$ cat src/rtl/fp_pkg.sv
// Shared fp32 definitions for the float arithmetic unit: field layout, exponent
// constants and the divider's state/special-case encodings.
package fp_pkg;

   typedef struct packed {
      logic        sign;
      logic [7:0]  exp;
      logic [22:0] frac;
   } fp32_t;

   localparam int unsigned FP_BIAS    = 127;
   localparam logic [7:0]  FP_EXP_MAX = 8'hFF;

   typedef enum logic [1:0] {
      ST_IDLE,
      ST_DIVIDE,
      ST_NORM
   } state_e;

   typedef enum logic [1:0] {
      SP_NONE,
      SP_DBZ,
      SP_ZERO
   } special_e;

   // Biased quotient exponent, 10-bit two's complement so under/overflow stay visible
   function automatic logic [9:0] fp_exp_diff(input logic [7:0] exp_a, input logic [7:0] exp_b);
      return {2'b00, exp_a} - {2'b00, exp_b} + 10'(FP_BIAS);
   endfunction

endpackage

$ cat src/rtl/fp_div_seq_if.sv
// Operand/result bundle of the sequential fp32 divider; the divider is the slave,
// whoever issues operations is the master.
interface fp_div_seq_if;
   logic        start;
   logic [31:0] A;
   logic [31:0] B;
   logic        busy;
   logic        done;
   logic [31:0] result;
   logic        overflow;
   logic        underflow;
   logic        div_by_zero;

   modport master (
      output start, A, B,
      input  busy, done, result, overflow, underflow, div_by_zero
   );

   modport slave (
      input  start, A, B,
      output busy, done, result, overflow, underflow, div_by_zero
   );
endinterface

$ cat src/rtl/fp_div_norm.sv
// Combinational normalise/round/flag stage of the fp32 divider.
// FPDIV_ROUND_EN selects round-to-nearest-even; otherwise the mantissa is truncated.
module fp_div_norm
   import fp_pkg::*;
(
   input  logic        sign_i,
   input  logic [9:0]  exp_i,
   input  logic [25:0] quo_i,
   input  logic        rem_nz_i,
   output logic [31:0] result_o,
   output logic        overflow_o,
   output logic        underflow_o
);

   logic [22:0] mant;
   logic        guard;
   logic        sticky;
   logic [9:0]  exp_n;
   fp32_t       res;
`ifdef FPDIV_ROUND_EN
   logic [23:0] mant_rnd;
`else
   logic        unused_rnd;
   assign unused_rnd = guard | sticky;
`endif

   always_comb begin
      mant        = '0;
      guard       = 1'b0;
      sticky      = 1'b0;
      exp_n       = exp_i;
      res         = '0;
      overflow_o  = 1'b0;
      underflow_o = 1'b0;

      // Quotient lies in (0.5, 2): bit 25 carries weight 2^0
      if (quo_i[25]) begin
         mant   = quo_i[24:2];
         guard  = quo_i[1];
         sticky = quo_i[0] | rem_nz_i;
      end else begin
         mant   = quo_i[23:1];
         guard  = quo_i[0];
         sticky = rem_nz_i;
         exp_n  = exp_i - 10'd1;
      end

`ifdef FPDIV_ROUND_EN
      mant_rnd = {1'b0, mant} + 24'(guard & (sticky | mant[0]));
      if (mant_rnd[23]) begin
         exp_n = exp_n + 10'd1;
      end
      mant = mant_rnd[22:0];
`endif

      if (!exp_n[9] && (exp_n[8:0] >= 9'd255)) begin
         overflow_o = 1'b1;
         res.sign   = sign_i;
         res.exp    = FP_EXP_MAX;
         res.frac   = '0;
      end else if (exp_n[9] || (exp_n == 10'd0)) begin
         underflow_o = 1'b1;
         res.sign    = sign_i;
      end else begin
         res.sign = sign_i;
         res.exp  = exp_n[7:0];
         res.frac = mant;
      end
   end

   assign result_o = res;

endmodule

$ cat src/rtl/fp_div_seq.sv
// Iterative fp32 divider: restoring mantissa division, one quotient bit per clock.
// Rounding mode follows FPDIV_ROUND_EN (see fp_div_norm).
module fp_div_seq
   import fp_pkg::*;
(
   input  logic        clk,
   input  logic        rst,
   fp_div_seq_if.slave bus
);

   state_e      state_q,   state_d;
   special_e    special_q, special_d;
   logic        sign_q,    sign_d;
   logic [9:0]  exp_q,     exp_d;
   logic [25:0] rem_q,     rem_d;
   logic [25:0] dvs_q,     dvs_d;
   logic [25:0] quo_q,     quo_d;
   logic [4:0]  cnt_q,     cnt_d;
   logic [31:0] result_q,  result_d;
   logic        ovf_q,     ovf_d;
   logic        unf_q,     unf_d;
   logic        dbz_q,     dbz_d;
   logic        done_q,    done_d;

   logic [25:0] diff;
   logic [31:0] norm_res;
   logic        norm_ovf;
   logic        norm_unf;

   fp_div_norm u_norm (
      .sign_i      (sign_q),
      .exp_i       (exp_q),
      .quo_i       (quo_q),
      .rem_nz_i    (|rem_q),
      .result_o    (norm_res),
      .overflow_o  (norm_ovf),
      .underflow_o (norm_unf)
   );

   assign diff = rem_q - dvs_q;

   always_comb begin
      state_d   = state_q;
      special_d = special_q;
      sign_d    = sign_q;
      exp_d     = exp_q;
      rem_d     = rem_q;
      dvs_d     = dvs_q;
      quo_d     = quo_q;
      cnt_d     = cnt_q;
      result_d  = result_q;
      ovf_d     = ovf_q;
      unf_d     = unf_q;
      dbz_d     = dbz_q;
      done_d    = 1'b0;

      case (state_q)
         ST_IDLE: begin
            if (bus.start) begin
               sign_d = bus.A[31] ^ bus.B[31];
               exp_d  = fp_exp_diff(bus.A[30:23], bus.B[30:23]);
               rem_d  = {2'b01, bus.A[22:0]};
               dvs_d  = {2'b01, bus.B[22:0]};
               quo_d  = '0;
               cnt_d  = '0;
               ovf_d  = 1'b0;
               unf_d  = 1'b0;
               dbz_d  = 1'b0;
               // Special cases skip the division and resolve in NORM one edge later
               if (bus.B[30:23] == 8'h00) begin
                  special_d = SP_DBZ;
                  state_d   = ST_NORM;
               end else if (bus.A[30:23] == 8'h00) begin
                  special_d = SP_ZERO;
                  state_d   = ST_NORM;
               end else begin
                  special_d = SP_NONE;
                  state_d   = ST_DIVIDE;
               end
            end
         end

         ST_DIVIDE: begin
            quo_d = {quo_q[24:0], ~diff[25]};
            rem_d = (diff[25] ? rem_q : diff) << 1;
            cnt_d = cnt_q + 5'd1;
            if (cnt_q == 5'd25) begin
               state_d = ST_NORM;
            end
         end

         ST_NORM: begin
            done_d  = 1'b1;
            state_d = ST_IDLE;
            case (special_q)
               SP_DBZ: begin
                  result_d = {sign_q, FP_EXP_MAX, 23'h0};
                  dbz_d    = 1'b1;
               end
               SP_ZERO: begin
                  result_d = {sign_q, 31'h0};
               end
               default: begin
                  result_d = norm_res;
                  ovf_d    = norm_ovf;
                  unf_d    = norm_unf;
               end
            endcase
         end

         default: state_d = ST_IDLE;
      endcase
   end

   always_ff @(posedge clk) begin
      if (rst) begin
         state_q   <= ST_IDLE;
         special_q <= SP_NONE;
         sign_q    <= 1'b0;
         exp_q     <= '0;
         rem_q     <= '0;
         dvs_q     <= '0;
         quo_q     <= '0;
         cnt_q     <= '0;
         result_q  <= '0;
         ovf_q     <= 1'b0;
         unf_q     <= 1'b0;
         dbz_q     <= 1'b0;
         done_q    <= 1'b0;
      end else begin
         state_q   <= state_d;
         special_q <= special_d;
         sign_q    <= sign_d;
         exp_q     <= exp_d;
         rem_q     <= rem_d;
         dvs_q     <= dvs_d;
         quo_q     <= quo_d;
         cnt_q     <= cnt_d;
         result_q  <= result_d;
         ovf_q     <= ovf_d;
         unf_q     <= unf_d;
         dbz_q     <= dbz_d;
         done_q    <= done_d;
      end
   end

   assign bus.busy        = (state_q != ST_IDLE);
   assign bus.done        = done_q;
   assign bus.result      = result_q;
   assign bus.overflow    = ovf_q;
   assign bus.underflow   = unf_q;
   assign bus.div_by_zero = dbz_q;

endmodule

$ cat src/flat_wrapper.sv
// flat-port wrapper written by rule: the top's interface ports become plain ports
module fp_div_seq_flat import fp_pkg::*;
  (clk, rst, bus_start, bus_A, bus_B, bus_busy, bus_done, bus_result, bus_overflow, bus_underflow, bus_div_by_zero);
  fp_div_seq_if bus_i ();
  input  logic clk;
  input  logic rst;
  input wire logic [$bits(bus_i.start)-1:0] bus_start;
  input wire logic [$bits(bus_i.A)-1:0] bus_A;
  input wire logic [$bits(bus_i.B)-1:0] bus_B;
  output wire logic [$bits(bus_i.busy)-1:0] bus_busy;
  output wire logic [$bits(bus_i.done)-1:0] bus_done;
  output wire logic [$bits(bus_i.result)-1:0] bus_result;
  output wire logic [$bits(bus_i.overflow)-1:0] bus_overflow;
  output wire logic [$bits(bus_i.underflow)-1:0] bus_underflow;
  output wire logic [$bits(bus_i.div_by_zero)-1:0] bus_div_by_zero;
  assign bus_i.start = bus_start;
  assign bus_i.A = bus_A;
  assign bus_i.B = bus_B;
  assign bus_busy = bus_i.busy;
  assign bus_done = bus_i.done;
  assign bus_result = bus_i.result;
  assign bus_overflow = bus_i.overflow;
  assign bus_underflow = bus_i.underflow;
  assign bus_div_by_zero = bus_i.div_by_zero;
  fp_div_seq u_core (.clk(clk), .rst(rst), .bus(bus_i));
endmodule
$ cat config.mk
export PLATFORM = asap7
export DESIGN_NAME = fp_div_seq_flat
export DESIGN_NICKNAME = d
export VERILOG_FILES = /design/src/rtl/fp_pkg.sv /design/src/rtl/fp_div_seq_if.sv /design/src/rtl/fp_div_norm.sv /design/src/rtl/fp_div_seq.sv /design/src/flat_wrapper.sv
export SDC_FILE = /design/constraint.sdc
export NUM_CORES = 1
export LEC_CHECK = 0
export ABC_AREA = 1
export BUFFER_PORTS_ARGS = -buffer_cell BUFx2_ASAP7_75t_R
export CAP_MARGIN = 25
export CORE_AREA = 1.5 1.5 21.6 21.8
export CORNER = TC
export CTS_BUF_LIST = BUFx4_ASAP7_75t_R BUFx8_ASAP7_75t_R
export DETAILED_ROUTE_END_ITERATION = 12
export DIE_AREA = 0 0 23.1 23.3
export MAX_ROUTING_LAYER = M5
export PLACE_DENSITY_LB_ADDON = 0.3
export SLEW_MARGIN = 20
export SYNTH_ARGS = -nofsm -noshare
export SYNTH_HDL_FRONTEND = slang
export SYNTH_SLANG_ARGS = --single-unit
$ cat constraint.sdc
# times in ps, capacitances in fF
create_clock -name clk -period 410 [get_ports clk]
set_input_delay 41 -clock clk [delete_from_list [all_inputs] [get_ports clk]]
set_output_delay 41 -clock clk [all_outputs]
set_load 5 [all_outputs]
# After elaboration in Yosys (flattened, before gate mapping)
# Index checks and enable logic that the tools add are counted.
totals:
  ramBits: 0
  latch_bits: 0
  romBits: 0
  input_bits: 67
  n_memories: 0
  elab_cells: 76
  regBits: 132
op_classes:
  bitwise_logic: 2
  n_reduce_logical: 16
  n_mux: 30
  div: 0
  mul: 0
  eq_ne: 9
  shifts: 0
  add_sub_neg: 5
  n_lt_le_gt_ge: 1
ops:
  columns: ["cell", "count"]
  rows:
  - ["$pmux W26 S2", 2]
  - ["$mux W31", 2]
  - ["$pmux W31 S2", 1]
  - ["$mux W26", 2]
  - ["$sub A26 B24 Y26", 1]
  - ["$mux W25", 1]
  - ["$mux W23", 1]
  - ["$logic_not A8 Y1", 2]
  - ["$mux W2", 6]
  - ["$add A10 B7 Y10 const B", 1]
  - ["$logic_not A10 Y1", 1]
  - ["$mux W10", 1]
  - ["$pmux W5 S2", 1]
  - ["$sub A10 B1 Y10 const B", 1]
  - ["$ge A9 B8 Y1 const B", 1]
  - ["$sub A8 B8 Y9", 1]
  - ["$mux W1", 8]
  - ["$pmux W1 S2", 3]
  - ["$reduce_and A2 Y1", 3]
  - ["$reduce_and A3 Y1", 2]
  - ["$reduce_bool A2 Y1", 3]
  - ["$add A5 B1 Y5 const B", 1]
  - ["$eq A5 B5 Y1 const B", 1]
  - ["$mux W5", 1]
  - ["other kinds (12)", 16]

# Longest topological paths before layout
# Gate-level depths: netlist of the first run.
depth:
  depth_word: 8
  depth_mapped: 15
  ltp_nobuf: 14

# Modules after synthesis
# A second synthesis of the first run with hierarchy kept.
hier_totals:
  cells_unflattened: 1295
  area_unflattened_um2: 154.446
by_module_without_submodules:
  columns: ["module", "seq_area_each_um2", "cells_per_inst", "area_each_um2", "n_inst"]
  rows:
  - ["fp_div_seq", 38.491, 1108, 133.509, 1]
  - ["fp_div_norm", 0.000, 187, 20.937, 1]

# Worst setup path before layout of the first run
# OpenSTA, ideal clock, no wires.
synth_timing:
  path_kind: "register -> register"
  start: "register u_core.dvs_q[12]"
  end: "register u_core.rem_q[10]"
  setup_time_ps: 21.0
  period_less_slack_ps: 354.9
  path_slack_ps: 55.1
  stages_incl_launch_ff: 14
  required_ps: 389.0
  t_arrival_ps: 334.0
  cell_sequence: "DFFHQNx1 -> XOR2x1 -> NOR2x1 -> AOI21x1 -> OAI21x1 -> AOI21x1 -> INVx2 -> OAI21x1 -> NAND2x2 -> BUFx12f -> BUFx12f -> NAND2x2 -> OAI21x1 -> AOI21x1"
synth_via:
  elab_chain_len: 3
synth_lines:
  columns: ["element", "line", "rtl"]
  rows:
  - ["start, declared", "fp_div_seq.sv:16", "logic [25:0] dvs_q, dvs_d;"]
  - ["start signal, assigned", "fp_div_seq.sv:136", "dvs_q <= dvs_d;"]
  - ["$sub A26 B24 Y26", "fp_div_seq.sv:40", "assign diff = rem_q - dvs_q;"]
  - ["$mux W25", "fp_div_seq.sv:85", "rem_d = (diff[25] ? rem_q : diff) << 1;"]
  - ["$pmux W26 S2", "fp_div_seq.sv:57", "case (state_q)"]
  - ["end signal, assigned", "fp_div_seq.sv:135", "rem_q <= rem_d;"]
  - ["end, declared", "fp_div_seq.sv:15", "logic [25:0] rem_q, rem_d;"]
# Every way passes these cells.
# A chain may end at the register's enable or synchronous reset.

# Worst setup path in the final report of the first run
layout_timing:
  start: "register u_core.dvs_q[12]"
  end: "register u_core.rem_q[7]"
# Same word-level chain as after synthesis.

==> summary.txt, run 1 <==
Placed design
  – IO Port Bufs: 103
  – DP Worst Slack: about 25 ps
  – Placed Cells: around 1400
  – Routability congestion estimate: 0.609
  – Detailed-placement wirelength estimate: ~2.2 mm

Flow run
  – Max-cap violations: 0

Power and ir drop
  – Leakage power: approximately 0.13 uW
  – Power share of the clock group: 20.4%
  – P per Cell Area: about 10000 nW/um^2
  – Switching Power: between 600 and 700 uW
  – Sequential power share: between 20% and 30%
  – IR drop worst, VDD: about 0.0026 V
  – Switching share of total power: 42.3%
  – Total design power: 1600 uW
  – Internal Power: slightly above 900 uW
  – Logic pwr share: between 50% and 60%

Synth
  – Adder-cell share of the synthesized area: less than 1%
  – Largest family of logic cells by synthesized area: compound AO/OA/AOI/OAI gates
  – Top cell type's share of synthesized area: between 20% and 30%
  – Top post-synthesis cells by area: DFFHQNx1 28%, NAND2x1 11%, AOI21x1 8.9%
  – Unique masters post-synth: 38
  – Net Count, Synth: around 1300
  – Post-synthesis register bit count: between 100 and 150
  – Async SR Flop Fraction: 0%
  – Post-synthesis compound-gate area fraction: between 20% and 30%
  – Cells after Synth: between 1000 and 1500
  – Post-synthesis xor/xnor area fraction: slightly below 9%
  – Simple-gate share of the synthesized area: about a quarter
  – Primary FF master, synth: DFFHQNx1
  – Yosys top cell by area: DFFHQNx1
  – Yosys warnings: 1
  – Sequential-to-total area share from yosys stat: 27.7%
  – Syn Area/Cell: ~0.12 um^2
  – Post-synthesis cell area: ~140 um^2

Route
  – Antenna-violating nets left: 0
  – Initial drt markers: 91
  – WL/cell: about 1.9 um
  – Remaining DRCs: 0
  – Vias: between 9000 and 10000
  – Via-to-Cell Ratio: ~6.5
  – Final wirelength: between 2 and 3 mm
  – First-pass DRT Iterations: 4

Floorplan
  – Initial core utilization: about 35%
  – Die W: ~23 um
  – Die extent in y: around 23 um
  – IO Pins: 104
  – Die footprint: around 540 um^2
  – Site Rows: 74
  – Core box area: 401 um^2

Clock tree
  – CTS root buf: BUFx4
  – H-tree Lvls: 4
  – Clock latency on the worst-skew pair: approximately 81 ps
  – CTS Buf Count: 17
  – Worst-path clk slew: between 15 and 20 ps
  – Clk buf depth: 2
  – Clock sink total: ~130
  – CTS tree: built

STA
  – Slew of the pin with the lowest slew margin: a little under 200 ps
  – Min Tclk post-route: 381 ps
  – Final Hold Viols: 0
  – Final TNS setup: 0 ps
  – Worst slew margin: between 30% and 40%
  – Pins over their slew limit: 0
  – Hold slack: between 6 and 7 ps
  – Setup ws final: 29.2 ps
  – FMAX: around 2600 MHz
  – Period utilization: between 90 and 100%
  – Final setup skew: 4.90 ps
  – Finish-stage setup viols: 0
  – RSZ-0062 raised after global routing: false

Layout
  – Non-Filler Instances: 1503
  – Share of layout cells above drive strength 1: 32.5%
  – Area of the multi-input gates: slightly below 90 um^2
  – Filler instances: about 2100
  – Seq. cell area: between 30 and 40 um^2
  – ANT cells: 0
  – Syn-to-layout area delta: 13.6%
  – Most common cell after layout, fill and taps aside: BUFx2
  – Most frequent cells in the layout: 174 x BUFx2, 171 x NAND2x1, 170 x INVx1
  – Fin nets: between 1000 and 1500

Global routing
  – First-pass GRT wire length: approximately 4.7 mm
  – Vias in the first global route: 9421
  – Total GRT Usage: slightly below 9%
  – Largest net degree at the start of global routing: 67
  – Gr ovfl total: 0

Critical path
  – Crit path max fanout: 17
  – Delay of the slowest cell on the worst path: between 70 and 80 ps
  – Crit-path slowest cell: DFFHQNx1
  – Worst path arrival time: roughly 450 ps
  – CP bufs+invs: 1
  – Critical Path Stages: 12
  – R2R cell count: 12
  – Crit end category: flop
  – CP Launch Type: flop
  – Worst Path Required: between 400 and 500 ps
  – Family with the most delay on the worst path: simple AND/OR/NAND/NOR gates
  – Worst path cell trace: XOR2x1, NOR2x1, NAND2x2, NOR2x1, NAND2x1, INVx2, NAND2x2, NAND3x1, NAND2x2, NAND2x1, NAND2x1, AOI21x1
  – Worst setup path class: flop to flop

Hold path
  – Hold Path Stages: 4
  – Worst hold path type: primary input to flop

Status
  – Outcome: finished, final reports clean
synth_stat cells (2+ instances only):
library cell  count
OA211x2          17
AO22x1            4
NOR2x1          103
NOR3x1            3
OA21x2           38
MAJx2             4
AO32x1           26
OR2x2             2
AO221x1           5
XNOR2x2          25
INVx2             5
FAx1              3
BUFx6f            3
BUFx3             3
NAND2x2          10
NAND2x1         171
NOR2x2            5
DFFHQNx1        132
XOR2x2           51
INVx1           173
OR4x1             2
BUFx12f           2
AOI21x1         106
AND2x2           52
AO21x1           69
OAI21x1          80
OR3x1             5
BUFx2            48
OAI22x1           3
NAND3x1           7
AND4x1            5
AND3x1           12
AOI22x1           5
path summary, 6_finish.rpt:
| check | slack, ps | from | to |
|---|---|---|---|
| worst min-delay path | 6 | bus_A[1] | u_core.rem_q[1] |
| worst max register to register | 29 | u_core.dvs_q[12] | u_core.rem_q[7] |
| worst min register to register | 64 | u_core.sign_q | u_core.bus.result[31] |
| worst max-delay path | 29 | u_core.dvs_q[12] | u_core.rem_q[7] |
state kept, by name (all words and copies together) (netlist names), 2 cells and up:
name	flops
u_core.special_q	2
u_core.quo_q	26
u_core.exp_q	10
u_core.state_q	2
u_core.dvs_q	24
u_core.cnt_q	5
u_core.rem_q	26
u_core.bus.result	32
power by group through the flow:
stage               registers, uW  logic, uW  clock network [uW]
finish                        467        806                 325
global route                  469        851                 345
CTS                           467        811                 332
detailed placement            480        798                   0
global placement              480        797                   0
floorplan                     474        729                   0
per-layer routing:
layer | part of all wire (%) | wire [um] | track usage [%]
M7 | 0 | 0 | -
M6 | 0 | 0 | -
M5 | 3.7 | 107 | 2.30
M4 | 3.9 | 113 | 1.52
M3 | 47 | 1380 | 13.1
M2 | 45 | 1330 | 16.1
worst reg2reg max path, stage delays in order (launching register included):
cell	delay (ps)
DFFHQNx1	77
XOR2x1	40
NOR2x1	29
NAND2x2	24
NOR2x1	18
NAND2x1	21
INVx2	12
NAND2x2	16
NAND3x1	19
NAND2x2	58
NAND2x1	29
NAND2x1	21
AOI21x1	11
metrics by stage:
| step | utilization (%) | area (um^2) |
|---|---|---|
| 2_1_floorplan | - | 139 |
| 3_3_place_gp | 36.9 | 148 |
| 3_5_place_dp | 36.9 | 148 |
| 4_1_cts | 39.2 | 157 |
| 5_1_grt | 39.3 | 158 |
| 6_report | 39.3 | 158 |
layout make-up:
cell class                      instances  area share, %
Multi-Input combinational cell        817           55.6
Sequential cell                       132           24.4
Timing Repair Buffer                  197           9.43
Inverter                              178           5.01
Tap cell                              148           2.74
Clock buffer                           19           2.06
Clock inverter                         12          0.749
cell families after synthesis:
group                      after synthesis
DFF                                    132
xor gates and xnor gates                77
AOI/OAI and AO/OA                      354
buffers and inverters                  235
and+or+nand+nor                        379
adders and majority gates                7
timing repair:
item / in CTS / in global routing
hold buffers: 65 / 6
hold endpoints to repair: 43 / 6
resized for setup: 0 / 0
setup buffers: 0 / 0
Power figures use the tool's default switching activity.
==> inputs of run 2 (changes only) <==
--- a/config.mk
+++ b/config.mk
@@ -8,11 +8,11 @@
 export ABC_AREA = 1
 export BUFFER_PORTS_ARGS = -buffer_cell BUFx2_ASAP7_75t_R
 export CAP_MARGIN = 25
-export CORE_AREA = 1.5 1.5 21.6 21.8
+export CORE_AREA = 1.5 1.5 22.8 23
 export CORNER = TC
 export CTS_BUF_LIST = BUFx4_ASAP7_75t_R BUFx8_ASAP7_75t_R
 export DETAILED_ROUTE_END_ITERATION = 12
-export DIE_AREA = 0 0 23.1 23.3
+export DIE_AREA = 0 0 24.3 24.5
 export MAX_ROUTING_LAYER = M5
 export PLACE_DENSITY_LB_ADDON = 0.3
 export SLEW_MARGIN = 20
==> constraint.sdc (replaced) <==
# times in ps, capacitances in fF
create_clock -name clk -period 447 [get_ports clk]
set_input_delay 44.7 -clock clk [delete_from_list [all_inputs] [get_ports clk]]
set_output_delay 44.7 -clock clk [all_outputs]
set_load 5 [all_outputs]
==> run 2 against run 1 <==
Net effect:
- register-to-register slack better by 34 ps
- maximum frequency shrank 0.75%
- sequential power down 7.9%
- clock-buffer cell count is 1 lower
- via count fell by 2.6%
- power down 8.7%
- hold slack got worse by 1.9 ps
==> summary.txt, run 2 (synthesis gave the netlist of run 1 again) <==
Floorplan
  – Die W: ~24 um
  – Site Rows: 79
  – IO Pins: approximately 100
  – Die footprint: 595 um^2
  – Initial core utilization: between 30% and 40%
  – Die extent in y: 24.5 um
  – Core box area: ~450 um^2

Power and ir drop
  – P per Cell Area: 9500 nW/um^2
  – Switching Power: roughly 620 uW
  – Internal Power: 834 uW
  – Switching share of total power: 42.8%
  – Sequential power share: between 20 and 30%
  – Total design power: roughly 1500 uW
  – IR drop worst, VDD: ~0.0033 V
  – Leakage power: 0.127 uW
  – Power share of the clock group: a little over a fifth
  – Logic pwr share: between 40% and 50%

Critical path
  – Worst reg2reg startpoint: u_core.dvs_q[12]
  – Crit path max fanout: 29
  – Reg-to-Reg End: u_core.rem_q[13]
  – Crit end category: flop
  – Worst setup path class: flop to flop
  – Worst Path Required: just over 500 ps
  – Worst path arrival time: about 440 ps
  – R2R cell count: 13
  – CP Launch Type: flop
  – R2R setup slack: 63 ps

STA
  – Final setup skew: about 4.4 ps
  – Pins over their slew limit: 0
  – Min Tclk post-route: approximately 380 ps
  – Final TNS setup: 0 ps
  – Hold slack: ~4.5 ps
  – FMAX: between 2000 and 3000 MHz
  – RSZ-0062 raised after global routing: false
  – Finish-stage setup viols: 0
  – Period utilization: 85.8%
  – Slew of the pin with the lowest slew margin: around 200 ps
  – Worst slew margin: between 30 and 40%
  – Final Hold Viols: 0

Layout
  – Filler instances: around 2200
  – Syn-to-layout area delta: 10.6%
  – Fin nets: ~1400
  – Seq. cell area: about 39 um^2
  – Share of layout cells above drive strength 1: between 20% and 30%
  – ANT cells: 0
  – Area of the multi-input gates: approximately 88 um^2
  – Most frequent cells in the layout: 171 x NAND2x1, 170 x INVx1, 131 x DFFHQNx1
  – Post-route design area: roughly 150 um^2
  – Most common cell after layout, fill and taps aside: NAND2x1
  – Largest register FFs: 32

Clock tree
  – Clock sink total: roughly 130
  – Clk buf depth: 2
  – CTS root buf: BUFx8
  – Worst-path clk slew: roughly 18 ps
  – CTS tree: built
  – CTS Buf Count: 17
  – Clock latency on the worst-skew pair: 66 ps
  – H-tree Lvls: 4

Route
  – Final wirelength: 2.91 mm
  – Via-to-Cell Ratio: approximately 6.6
  – Vias: 9526
  – Remaining DRCs: 0
  – First-pass DRT Iterations: 4
  – Antenna-violating nets left: 0
  – Initial drt markers: roughly 130
  – WL/cell: roughly 2 um

Placed design
  – IO Port Bufs: between 100 and 150
  – Dpl cell area: around 150 um^2
  – Detailed-placement wirelength estimate: 2.22 mm
  – Routability congestion estimate: about 0.6

Global routing
  – Vias in the first global route: 9045
  – First-pass GRT wire length: between 4 and 5 mm
  – Gr ovfl total: 0
  – Largest net degree at the start of global routing: between 60 and 70
  – Total GRT Usage: around 7.8%

Hold path
  – Min-Delay Endpoint: u_core.rem_q[5]
  – Hold Path Stages: 3
  – Worst hold path type: primary input to flop
  – Min-delay src: bus_A[5]

Status
  – Outcome: finished, final reports clean

Flow run
  – Max-cap violations: 0
[run 2: changes by cell type in the layout (fill, tap and decap cells not counted), sizes merged]
cell / delta
INV: +1
CKINVDC: +1
BUF: -64
[run 2: stage by stage]
step,setup slack [ps],util [%],std cells
after floorplan,92.1,-,1184
after global placement,64.5,32.5,1404
after detailed placement,58.4,32.5,1404
after CTS,64.5,33.8,1448
after global routing,43.9,33.8,1451
final,63.4,33.8,1451
[run 2: area by class of cell]
cell class                      instances  area share [%]
Inverter                              178            5.15
Clock buffer                           18            2.05
Multi-Input combinational cell        817            57.1
Clock inverter                         14            1.08
Timing Repair Buffer                  134            6.55
Tap cell                              158            3.00
Sequential cell                       132            25.1
[run 2: worst max-delay path, cell delays in order (launching register included)]
cell and delay, ps:
DFFHQNx1 77, XOR2x1 40, NOR2x1 29, NAND2x2 24
NOR2x1 17, NAND2x1 21, INVx2 12, NAND2x2 16
NAND3x1 21, NAND2x2 16, BUFx6f 39, AOI21x1 19
NAND2x1 20, AOI21x1 11
[run 2: repair_timing]
action | in CTS | in global routing
hold endpoints to repair | 12 | 3
hold buffers | 12 | 3
resized for setup | 0 | 0
setup buffers | 0 | 0
[run 2: worst max-delay path by stage]
stage	start	to	slack, ps
after global placement	bus_A[23]	u_core.exp_q[8]	65
final	u_core.dvs_q[12]	u_core.rem_q[13]	63
after floorplan	u_core.dvs_q[12]	u_core.rem_q[10]	92
after CTS	u_core.dvs_q[12]	u_core.rem_q[9]	65
after global routing	u_core.rem_q[12]	u_core.rem_q[18]	44
after detailed placement	bus_A[23]	u_core.exp_q[8]	58
[run 2: routing by layer]
layer | wire, um | vias up | GRT usage (%) | part of all wire (%)
M1 | - | 4009 | - | -
M5 | 94 | 0 | 1.80 | 3.2
M2 | 1330 | 5182 | 14.2 | 46
M3 | 1360 | 262 | 11.7 | 47
M4 | 131 | 73 | 1.57 | 4.5
M7 | 0 | - | - | 0
M6 | 0 | 0 | - | 0
[run 2: power groups by stage]
| stage | combinational, uW | sequential (uW) | clock [uW] |
|---|---|---|---|
| 2_1_floorplan | 669 | 435 | 0 |
| 3_3_place_gp | 721 | 442 | 0 |
| 3_5_place_dp | 722 | 443 | 0 |
| 4_1_cts | 726 | 431 | 314 |
| 5_1_grt | 759 | 432 | 325 |
| 6_report | 720 | 430 | 308 |
